`src/rtl/i2s_frame_capture.sv`:
```
// I2S MEMS microphone front end: BCLK/LRCLK generation, one-channel capture,
// FRAME_LEN-sample framing with valid/ready handoff. Optional macro: OVERLAP_EN.
module i2s_frame_capture #(
    parameter int SAMPLE_W  = 16,
    parameter int SLOT_W    = 32,
    parameter int FRAME_LEN = 16,
    parameter int BCLK_DIV  = 8,
    parameter int CHANNEL   = 0
) (
    input  logic                          clk,
    input  logic                          rst,
    input  logic                          DOUT,
    output logic                          BCLK,
    output logic                          LRCLK,
    output logic [FRAME_LEN*SAMPLE_W-1:0] frame_data,
    output logic                          frame_valid,
    input  logic                          frame_ready,
    output logic [7:0]                    overrun_cnt
);

    localparam int FRAME_W = FRAME_LEN * SAMPLE_W;
    localparam int DW      = (BCLK_DIV > 1) ? $clog2(BCLK_DIV) : 1;
    localparam int BW      = (SLOT_W > 1) ? $clog2(SLOT_W) : 1;
    localparam int FW      = $clog2(FRAME_LEN + 1);

    localparam logic [DW-1:0] DIV_LAST  = DW'(BCLK_DIV - 1);
    localparam logic [BW-1:0] BIT_LAST  = BW'(SLOT_W - 1);
    localparam logic [BW-1:0] BIT_LSB   = BW'(SAMPLE_W);
    localparam logic [FW-1:0] FILL_LAST = FW'(FRAME_LEN - 1);
    localparam logic          CH_SEL    = (CHANNEL != 0);

`ifdef OVERLAP_EN
    // Keep the newer half of the window so the next frame needs half as many samples.
    localparam logic [FW-1:0] FILL_RELOAD = FW'(FRAME_LEN / 2);
`else
    localparam logic [FW-1:0] FILL_RELOAD = '0;
`endif

    logic                dout_s1_q;
    logic                dout_s2_q;

    logic [DW-1:0]       div_cnt_q, div_cnt_d;
    logic                bclk_q, bclk_d;
    logic [BW-1:0]       bit_cnt_q, bit_cnt_d;
    logic                lrclk_q, lrclk_d;

    logic                rise_p1_q;
    logic                rise_p2_q;

    logic [SAMPLE_W-2:0] shift_q, shift_d;
    logic [FRAME_W-1:0]  win_q, win_d;
    logic [FW-1:0]       fill_q, fill_d;
    logic                done_q, done_d;

    logic [FRAME_W-1:0]  frame_q, frame_d;
    logic                valid_q, valid_d;
    logic [7:0]          ovr_q, ovr_d;

    logic                div_wrap;
    logic                bclk_rise;
    logic                bclk_fall;
    logic                bit_wrap;
    logic                cap_en;
    logic                commit;
    logic [SAMPLE_W-1:0] word;

    assign div_wrap  = (div_cnt_q == DIV_LAST);
    assign bclk_rise = div_wrap & ~bclk_q;
    assign bclk_fall = div_wrap & bclk_q;
    assign bit_wrap  = (bit_cnt_q == BIT_LAST);

    // The capture point trails the bus rising edge by the two sync stages.
    // bit_cnt/LRCLK only move on a falling toggle, at least two clk later,
    // so their current values still describe the bit being captured.
    assign cap_en = rise_p2_q
                  && (lrclk_q == CH_SEL)
                  && (bit_cnt_q != '0)
                  && (bit_cnt_q <= BIT_LSB);
    assign commit = cap_en && (bit_cnt_q == BIT_LSB);
    assign word   = {shift_q, dout_s2_q};

    // Two-flop synchroniser for the mic data line.
    always_ff @(posedge clk) begin
        if (rst) begin
            dout_s1_q <= 1'b0;
            dout_s2_q <= 1'b0;
        end else begin
            dout_s1_q <= DOUT;
            dout_s2_q <= dout_s1_q;
        end
    end

    // Bus clock next state: divider, BCLK toggle, bit position and word select.
    always_comb begin
        div_cnt_d = div_wrap ? '0 : div_cnt_q + 1'b1;
        bclk_d    = bclk_q;
        bit_cnt_d = bit_cnt_q;
        lrclk_d   = lrclk_q;
        if (div_wrap) begin
            bclk_d = ~bclk_q;
        end
        if (bclk_fall) begin
            bit_cnt_d = bit_wrap ? '0 : bit_cnt_q + 1'b1;
            if (bit_wrap) begin
                lrclk_d = ~lrclk_q;
            end
        end
    end

    // Bus clock state registers.
    always_ff @(posedge clk) begin
        if (rst) begin
            div_cnt_q <= '0;
            bclk_q    <= 1'b0;
            bit_cnt_q <= '0;
            lrclk_q   <= 1'b0;
        end else begin
            div_cnt_q <= div_cnt_d;
            bclk_q    <= bclk_d;
            bit_cnt_q <= bit_cnt_d;
            lrclk_q   <= lrclk_d;
        end
    end

    // Delay the rising-edge strobe to line up with the synchronised data.
    always_ff @(posedge clk) begin
        if (rst) begin
            rise_p1_q <= 1'b0;
            rise_p2_q <= 1'b0;
        end else begin
            rise_p1_q <= bclk_rise;
            rise_p2_q <= rise_p1_q;
        end
    end

    // Capture next state: bit shifting, sample window and fill accounting.
    always_comb begin
        shift_d = shift_q;
        win_d   = win_q;
        fill_d  = fill_q;
        done_d  = 1'b0;
        if (cap_en) begin
            shift_d = word[SAMPLE_W-2:0];
        end
        if (commit) begin
            win_d = {word, win_q[FRAME_W-1:SAMPLE_W]};
            if (fill_q == FILL_LAST) begin
                fill_d = FILL_RELOAD;
                done_d = 1'b1;
            end else begin
                fill_d = fill_q + 1'b1;
            end
        end
    end

    // Capture state registers.
    always_ff @(posedge clk) begin
        if (rst) begin
            shift_q <= '0;
            win_q   <= '0;
            fill_q  <= '0;
            done_q  <= 1'b0;
        end else begin
            shift_q <= shift_d;
            win_q   <= win_d;
            fill_q  <= fill_d;
            done_q  <= done_d;
        end
    end

    // Output handoff: load when the slot is free or being emptied, else drop.
    always_comb begin
        frame_d = frame_q;
        valid_d = valid_q;
        ovr_d   = ovr_q;
        if (done_q) begin
            if (!valid_q || frame_ready) begin
                frame_d = win_q;
                valid_d = 1'b1;
            end else if (ovr_q != 8'hFF) begin
                ovr_d = ovr_q + 8'd1;
            end
        end else if (valid_q && frame_ready) begin
            valid_d = 1'b0;
        end
    end

    // Output registers.
    always_ff @(posedge clk) begin
        if (rst) begin
            frame_q <= '0;
            valid_q <= 1'b0;
            ovr_q   <= '0;
        end else begin
            frame_q <= frame_d;
            valid_q <= valid_d;
            ovr_q   <= ovr_d;
        end
    end

    assign BCLK        = bclk_q;
    assign LRCLK       = lrclk_q;
    assign frame_data  = frame_q;
    assign frame_valid = valid_q;
    assign overrun_cnt = ovr_q;

endmodule

```
`config.mk`:
```
export PLATFORM = ihp-sg13g2
export DESIGN_NAME = i2s_frame_capture
export DESIGN_NICKNAME = d
export VERILOG_FILES = /design/src/rtl/i2s_frame_capture.sv
export SDC_FILE = /design/constraint.sdc
export NUM_CORES = 1
export LEC_CHECK = 0
export ABC_AREA = 1
export BUFFER_PORTS_ARGS = -buffer_cell sg13g2_buf_2
export CAP_MARGIN = 40
export CORE_UTILIZATION = 25
export CTS_BUF_LIST = sg13g2_buf_2
export DETAILED_ROUTE_END_ITERATION = 10
export PLACE_DENSITY = 0.42
export SLEW_MARGIN = 20
export SYNTH_ARGS = -nofsm -noshare
export SYNTH_HDL_FRONTEND = slang
export SYNTH_SLANG_ARGS = --single-unit
```
`constraint.sdc`:
```
create_clock -name clk -period 1.2 [get_ports clk]
set_input_delay 0.3 -clock clk [delete_from_list [all_inputs] [get_ports clk]]
set_output_delay 0.3 -clock clk [all_outputs]
set_load 0.05 [all_outputs]
```
==> key figures, run 1 <==
Status
  • Status: complete, but fails checks
  • Failing checks: max-fanout violations, negative setup slack

Clock network
  • CTS Sinks: 556
  • H-tree level count: 5
  • Clock Tree Buf Depth: 4
  • CTS tree: built
  • Clock tree root driver cell: buf_2
  • Clock latency on the worst-skew pair: approximately 750 ps
  • Worst-path clk slew: 50 ps
  • Cts bufs inserted: 198

Synth
  • Cell variety after synth: 28
  • Post-synth top flop: dfrbpq_1
  • Gate Count Post-Synth: 2,330
  • Complex-gate fraction of the synthesized area: 22.8%
  • Combinational family with the most area after synthesis: compound AO/OA/AOI/OAI gates
  • Seq/Total Area, Yosys: 64.7%
  • Post-synthesis cell area: between 40,000 and 50,000 um^2
  • Synth top area share: 64.7%
  • Yosys warns: 1
  • Yosys top cell by area: dfrbpq_1
  • Syn Area/Cell: around 18 um^2
  • Simple-gate share of the synthesized area: 2.19%
  • Flops & latches, synth: about 560
  • Synth area leaders: dfrbpq_1 65%, a21oi_1 12%, o21ai_1 11%
  • Post-synthesis mux area share: 0%
  • XOR/XNOR share of the synthesized area: 0.172%

Worst setup path
  • Arrival time at the worst endpoint: approximately 1100 ps
  • CP Capture Type: primary output
  • Delay of the slowest critical-path stage: around 190 ps
  • Reg2reg setup slack: -100 ps
  • Required time worst endpoint: approximately 900 ps
  • Max FO, Critical Path: 2
  • CP Launch Type: flop
  • CP cell instances: buf_2, buf_8
  • Critical path class: flop to primary output
  • Slowest stage cell, crit path: dfrbpq_1

Detailed routing
  • WL Metal3: 46.8 mm
  • Vias: 19,000
  • Final wirelength: about 100 mm
  • Initial DRC count: 750
  • Residual DRC: 0
  • Vias per Instance: 4.87
  • WL Metal4: 602 um
  • DRT Pass-1 Iters: 4
  • Wire length on Metal2: 54.2 mm
  • Routed len/inst: 26.1 um
  • Antenna viol nets, final: 0

Global route
  • Largest net degree at the start of global routing: 17
  • All-Layer GR Usage: 6.58%
  • Initial antenna violation count: 1
  • Gr ovfl total: 0
  • First-pass GRT wire length: 150 mm
  • Vias in the first global route: 20,400

Timing
  • Post-route setup slack: -190 ps
  • Fmax: 720 MHz
  • RSZ-0062 raised after global routing: yes
  • Slew Limit Fails: 0
  • Hold Vio Cnt, Final: 0
  • Final min period: about 1400 ps
  • Setup TNS: -40,120 ps
  • Final setup fails: 407
  • Final Skew: 40.0 ps
  • Max-fanout violation count: 1
  • Slew headroom: 84.8%
  • Final hold slack: 228 ps
  • Tightest Pin Transition: 381 ps
  • Fin crit share: 116%

Place
  • IO buf count: 270
  • Setup WS pre-CTS: -755 ps
  • Post-DP HPWL: 76.1 mm
  • Placed insts: 3,390
  • Gp weighted congestion: 0.478

Pwr
  • LEAKAGE: 6930 nW
  • Cell area power density: 536 nW/um^2
  • Total chip power: ~35 mW
  • Max VDD drop: 8920 uV

Floorplanning
  • Initial Util: between 20% and 30%
  • Rows: 108
  • Die Ht: around 450 um
  • DIE AREA: 198,000 um^2
  • I/O pin count: approximately 270
  • Width of the die: 445 um
  • Core Area: 167,000 um^2
  • # Taps: 0

Final layout
  • Area growth from synthesis to layout: 53.1%
  • Final std cells w/o fill: 3,894
  • Fill cells: 10,600
  • Final net count: 3,835
  • Share of cells above drive strength 1: slightly below 30%
  • Commonest non-fill, non-tap cells in the layout: 556 x tiehi, 514 x o21ai_1, 508 x a21oi_1, 455 x inv_1, 374 x buf_8
  • Commonest non-fill, non-tap cell in the layout: tiehi
  • Ant diodes: 0

Run
  • Max Cap Viol: 0

Worst hold path
  • Worst Hold Class: input pin to flop
## power by group
| group | internal, mW | total (mW) | switching, mW |
|---|---|---|---|
| Clock | 3.57 | 8.74 | 5.17 |
| Sequential | 25.0 | 25.0 | 0.00370 |
| Combinational | 0.254 | 0.822 | 0.567 |
| Total | 28.8 | 34.5 | 5.74 |
## registers in the layout (all words and copies together) (netlist names)
name and flops:
BCLK 1, LRCLK 1, bit_cnt_q 5, div_cnt_q 3, done_q 1, dout_s1_q 1, dout_s2_q 1, fill_q 5
frame_data 256, frame_valid 1, overrun_cnt 8, rise_p1_q 1, rise_p2_q 1, shift_q 15, win_q 256
## Yosys cell counts (3+ instances only)
cell type	n
a21oi_1	539
a21oi_2	4
buf_1	39
buf_2	105
buf_4	39
buf_8	6
dfrbpq_1	556
inv_1	413
nand2_1	29
nand2_2	3
nand2b_1	4
nand3_1	29
nand4_1	4
nor2_1	15
nor2_2	3
nor2b_1	3
nor3_1	9
nor3_2	4
o21ai_1	514
xnor2_1	4
## critical path, delay by kind of cell, from the launching register on
family / cells / cell delay (ps)
flip-flops: 1 / 190
buffers and inverters: 2 / 170
## through the flow
| step | util [%] | cell area [um^2] |
|---|---|---|
| detailed placement | 30.9 | 51700 |
| global route | 38.5 | 64500 |
| CTS | 37.0 | 62000 |
| global placement | 30.9 | 51700 |
| floorplan | - | 46100 |
| finish | 38.5 | 64500 |
## final cells by class
class                      count  area [um^2]  share of cell area, %
clock buffer                 209         1900                   2.94
multi-input combinational   1168        10900                   16.8
inverter                     415         2300                   3.56
clock inverter                54          310                  0.481
timing repair buffer         936        17400                   26.9
sequential                   556        27700                   43.0
tie                          556         4040                   6.26
## logic make-up after synthesis
| logic type | after synthesis |
|---|---|
| flip-flops | 556 |
| XOR/XNOR | 5 |
| AO/OA/AOI/OAI | 1058 |
| buffers and inverters | 605 |
| AND/OR/NAND/NOR | 105 |
| other | 1 |
## per-layer routing
layer   part of all wire [%]  global-route usage [%]
Metal3                    46                    11.3
Metal4                  0.59                  0.0209
Metal5                 0.050                       0
Metal2                    53                    15.3
## final timing paths
path,startpoint,endpoint,cells after the start
worst max-delay path,LRCLK,LRCLK,2
worst min-delay path,rst,overrun_cnt[2],4
worst min register to register,rise_p1_q,rise_p2_q,1
worst max register to register,bit_cnt_q[3],win_q[38],12
## what timing repair did
action	4_1_cts	5_1_grt
endpoints found under the setup margin	600	587
gates resized for setup	1015	196
hold endpoints to repair	33	7
setup buffers	170	100
pin swaps	26	57
hold buffers	4	1
(Power assumes the default switching activity.)
==> inputs of run 2 (changes only) <==
Clock period 1.2 ns to 1.8 ns, I/O delays scaled along.
==> run 2 against run 1 <==
The flow finishes with violations (max-fanout violations); sequential share of layout area is 8.4 points higher; via count down 5.9%; largest power group unchanged; clock skew grew 1.4 ps; die area is the same; core utilization shrank 6.8 points; wire length decreased by 4.4%; cell area shrank 18%; setup slack better by 420 ps; sequential cell count did not move; count of clock-buffer cells in the layout unchanged.
==> key figures, run 2 (same netlist as run 1, synthesis figures left out) <==
Worst setup path
  • CP Capture Type: primary output
  • R2R Path Start: bit_cnt_q[3]
  • Delay of the slowest critical-path stage: 220 ps
  • Reg2reg setup slack: 260 ps
  • Critical path launch point: frame_data[99]
  • Worst R2R Path Depth: 9
  • Required time worst endpoint: 1350 ps
  • Worst Path Buf+Inv: 1
  • Arrival time at the worst endpoint: 1120 ps
  • Reg2reg end: win_q[63]
  • CP Launch Type: flop
  • Critical path class: flop to primary output
  • CP cell instances: buf_2
  • Slowest stage cell, crit path: dfrbpq_1
  • Worst setup endpoint: frame_data[99]
  • Crit path depth: 1
  • Delay-heaviest family, CP: flip-flops
  • Max FO, Critical Path: 2

Final layout
  • Ant diodes: 0
  • Final Cell Area: between 50,000 and 60,000 um^2
  • Commonest non-fill, non-tap cells in the layout: 556 x tiehi, 539 x a21oi_1, 514 x o21ai_1, 509 x dfrbpq_1, 458 x inv_1
  • Share of cells above drive strength 1: 17.9%
  • Final net count: 3,510
  • Area growth from synthesis to layout: 26.1%
  • Commonest non-fill, non-tap cell in the layout: tiehi
  • Fill cells: 11,200

Clock network
  • Cts bufs inserted: between 150 and 200
  • Clock tree root driver cell: buf_2
  • Worst-path clk slew: 50 ps
  • H-tree level count: 5
  • CTS Sinks: 556
  • Clock latency on the worst-skew pair: 750 ps
  • CTS tree: built
  • Clock Tree Buf Depth: 4

Floorplanning
  • Core Area: 167,000 um^2
  • I/O pin count: 271
  • Width of the die: 445 um
  • Initial Util: 25.2%
  • DIE AREA: around 200,000 um^2
  • # Taps: 0
  • Rows: 108
  • Die Ht: 445 um

Global route
  • Largest net degree at the start of global routing: 17
  • Gr ovfl total: 0
  • All-Layer GR Usage: between 6 and 7%
  • Vias in the first global route: 19,300
  • First-pass GRT wire length: 141 mm
  • Initial antenna violation count: 0

Detailed routing
  • Final wirelength: 97.1 mm
  • Wire length on Metal2: 50.8 mm
  • DRT Pass-1 Iters: 4
  • WL Metal4: ~250 um
  • Routed len/inst: 27.2 um
  • Vias per Instance: 5.00
  • Vias: 17,900
  • WL Metal3: 46.1 mm
  • Antenna viol nets, final: 0
  • Residual DRC: 0
  • Initial DRC count: 688

Place
  • Gp weighted congestion: around 0.48
  • IO buf count: 270
  • Post-DP Area: 49,800 um^2
  • Post-DP HPWL: 75.5 mm

Status
  • Status: complete, but fails checks
  • Failing checks: max-fanout violations

Timing
  • RSZ-0062 raised after global routing: yes
  • Final hold slack: 252 ps
  • Slew Limit Fails: 0
  • Final Skew: approximately 41 ps
  • Final min period: 1570 ps
  • Max-fanout violation count: 1
  • Slew headroom: 84.8%
  • Tightest Pin Transition: 380 ps
  • Final setup fails: 0
  • Fin crit share: 87.2%
  • Hold Vio Cnt, Final: 0
  • Fmax: 637 MHz

Pwr
  • LEAKAGE: 7320 nW
  • Total chip power: 22.9 mW
  • Cell area power density: 431 nW/um^2
  • Max VDD drop: 5210 uV

Worst hold path
  • Worst Hold Class: input pin to flop

Run
  • Max Cap Viol: 0
run 2: worst min-delay path by stage:
stage	cells past startpoint	slack [ps]	to	start
finish	3	250	dout_s1_q	DOUT
global route	3	50	dout_s1_q	DOUT
CTS	3	160	dout_s1_q	DOUT
detailed placement	1	250	rise_p2_q	rise_p1_q
global placement	1	250	rise_p2_q	rise_p1_q
floorplan	1	250	dout_s2_q	dout_s1_q
run 2: area by class of cell:
| cell class | instances | area [um^2] | area share, % |
|---|---|---|---|
| Inverter | 415 | 2270 | 4.27 |
| Tie cell | 556 | 4040 | 7.60 |
| Timing Repair Buffer | 615 | 6660 | 12.5 |
| Multi-Input combinational cell | 1168 | 10600 | 20.0 |
| Sequential cell | 556 | 27300 | 51.4 |
| Clock inverter | 55 | 318 | 0.598 |
| Clock buffer | 209 | 1900 | 3.57 |
run 2: where the power goes:
part           internal, mW  switching, mW
Combinational         0.119          0.357
Sequential             16.6        0.00226
Clock                  2.38           3.41
Total                  19.1           3.76
run 2: per-stage QoR:
step	cells	setup slack (ps)	utilization, %	setup TNS (ps)
3_5_place_dp	3307	193	29.8	0
6_report	3574	230	31.7	0
4_1_cts	3574	49.4	31.1	0
2_1_floorplan	2885	536	-	0
5_1_grt	3574	-11.1	31.7	-13.0
3_3_place_gp	3306	163	29.8	0
run 2: metal layers:
| layer | track usage (%) | vias up | part of all wire [%] |
|---|---|---|---|
| Metal1 | - | 10000 | - |
| Metal5 | 0 | - | 0 |
| Metal4 | 0 | 0 | 0.25 |
| Metal2 | 14.2 | 7766 | 52 |
| Metal3 | 11.1 | 82 | 47 |
run 2: what timing repair did:
item                                   4_1_cts  5_1_grt
setup buffers                                0        0
resized for setup                            0      195
setup endpoints to repair                    0      109
hold buffers                                 3        0
endpoints found under the hold margin        6        0
==> inputs of run 3 (changes only) <==
Settings changed: BUFFER_PORTS_ARGS -buffer_cell sg13g2_buf_2 to -buffer_cell sg13g2_buf_1, HOLD_SLACK_MARGIN from default to 0.06.
==> run 3 against run 2 <==
The run still ends with max-fanout violations unresolved; non-clock buffer count decreased by 6; sequential power barely moved; sequential share of layout area increased by 0.89 points; fmax fell by 0.64%; die area unchanged; hold slack improved by 16 ps; largest power group unchanged; core utilization down 0.60 points; clock power about the same; combinational power decreased by 5.0%; critical path depth did not move.
==> key figures, run 3 (same netlist as run 1, synthesis figures left out) <==
Final layout
  • Commonest non-fill, non-tap cell in the layout: tiehi
  • Final Cell Area: 52,100 um^2
  • Fill cells: between 10,000 and 15,000
  • Area growth from synthesis to layout: 23.7%
  • Commonest non-fill, non-tap cells in the layout: 556 x tiehi, 539 x a21oi_1, 535 x dfrbpq_1, 514 x o21ai_1, 461 x inv_1
  • Final net count: 3,503
  • Share of cells above drive strength 1: 16.0%
  • Final std cells w/o fill: approximately 3,600

Clock network
  • Clock tree root driver cell: buf_2
  • CTS tree: built
  • Worst-path clk slew: 50 ps
  • Clock Tree Buf Depth: 4
  • Clock latency on the worst-skew pair: 750 ps
  • H-tree level count: 5
  • CTS Sinks: 556
  • Cts bufs inserted: 193

Timing
  • Final min period: 1580 ps
  • Slew headroom: between 80% and 90%
  • Fin crit share: a little under 90%
  • Hold Vio Cnt, Final: 0
  • Final Skew: around 50 ps
  • Slew Limit Fails: 0
  • Tightest Pin Transition: 374 ps
  • Final setup fails: 0
  • Max-fanout violation count: 1
  • Fmax: roughly 630 MHz

Pwr
  • Max VDD drop: 4690 uV
  • P_sw: approximately 3.8 mW
  • Reg power frac: 72.6%
  • Internal: 19.1 mW
  • Cell area power density: 439 nW/um^2
  • Clk pwr share: 25.4%
  • LEAKAGE: 7340 nW
  • Switching part of the total: ~17%
  • Comb pwr share: 2.0%

Floorplanning
  • DIE AREA: 198,000 um^2
  • Die Ht: 445 um
  • Initial Util: ~25%
  • # Taps: 0
  • Core Area: 167,000 um^2
  • Rows: 108
  • Width of the die: 445 um
  • I/O pin count: 271

Place
  • Gp weighted congestion: 0.480
  • IO buf count: between 200 and 300
  • Post-DP HPWL: 74.6 mm
  • Post-DP Area: about 49,000 um^2
  • Placed insts: 3,298

Worst setup path
  • Critical path class: flop to primary output
  • Slowest stage cell, crit path: buf_1
  • Required time worst endpoint: 1350 ps
  • Worst Path Buf+Inv: 1
  • Max FO, Critical Path: 2
  • Worst R2R Path Depth: 10
  • CP Launch Type: flop
  • Critical path launch point: frame_data[46]
  • Delay of the slowest critical-path stage: 210 ps
  • CP Capture Type: primary output
  • Delay-heaviest family, CP: buffers and inverters
  • CP cell instances: buf_1
  • Crit path depth: 1
  • Reg2reg setup slack: 290 ps
  • Arrival time at the worst endpoint: 1130 ps
  • R2R Path Start: bit_cnt_q[3]

Detailed routing
  • DRT Pass-1 Iters: 4
  • Routed len/inst: 26.9 um
  • Vias: between 15,000 and 20,000
  • Vias per Instance: 5.02
  • Final wirelength: 96.1 mm
  • Antenna viol nets, final: 0
  • Residual DRC: 0
  • Initial DRC count: 639

Global route
  • First-pass GRT wire length: 141 mm
  • Largest net degree at the start of global routing: 17
  • Gr ovfl total: 0
  • All-Layer GR Usage: 6.22%
  • Initial antenna violation count: 1
  • Vias in the first global route: 19,300

Status
  • Failing checks: max-fanout violations
  • Status: complete, but fails checks

Worst hold path
  • Hold Crit Depth: 1
  • HP Start: rise_p1_q
  • Worst Hold Class: flop to flop

Run
  • Max Cap Viol: 0
-- run 3: changes by cell type in the layout (fill, tap and decap cells not counted) --
cell           previous run  this run
buf_8                    69        23
buf_1                   253       290
buf_2                   415       447
buf_4                    82        53
dfrbpq_1                509       535
dfrbpq_2                 47        21
antennanp                 0         3
inv_1                   458       461
buf_16                    2         1
dlygate4sd3_1             3         4
inv_2                    11        10
-- run 3: final timing paths --
kind                         end
setup / recovery  frame_data[46]
setup reg to reg      win_q[184]
hold reg to reg        rise_p2_q
hold / removal         rise_p2_q
-- run 3: cell type report --
cell class / instances / area (um^2) / share of cell area (%)
Sequential cell: 556 / 27300 / 52.3
Multi-Input combinational cell: 1168 / 10600 / 20.4
Timing Repair Buffer: 609 / 5690 / 10.9
Tie cell: 556 / 4040 / 7.74
Inverter: 415 / 2270 / 4.35
Clock buffer: 209 / 1900 / 3.64
Clock inverter: 57 / 327 / 0.627
Antenna cell: 3 / 16.3 / 0.0313
-- run 3: stage by stage --
stage          setup TNS [ps]  total power, mW  hold WS [ps]  worst slack [ps]  utilization (%)
3_5_place_dp                0             17.3           251               115             29.2
2_1_floorplan               0             17.2           246               536                -
4_1_cts                     0             23.0           156              13.1             30.6
6_report                    0             22.9           268               220             31.1
5_1_grt                  -792             23.8           128             -18.2             31.1
3_3_place_gp                0             17.3           251               128             29.2
-- run 3: layer usage --
metal   up-vias  wire length (um)  track usage, %
Metal3       73             45900            11.0
Metal4        0               351               0
Metal5        -                 0               0
Metal2     7857             49900            14.1
Metal1     9997                 -               -
-- run 3: timing repair --
item	CTS	global route
hold buffers	3	1
endpoints found under the hold margin	8	1
setup buffers	0	2
gates resized for setup	5	323
setup endpoints to repair	5	251
pin swaps	0	1
-- run 3: power groups by stage --
stage	clock [mW]	combinational [mW]	sequential [mW]
final	5.82	0.452	16.6
after global routing	6.66	0.532	16.6
after CTS	5.97	0.444	16.6
after detailed placement	0	0.439	16.9
after global placement	0	0.439	16.9
after floorplan	0	0.313	16.9
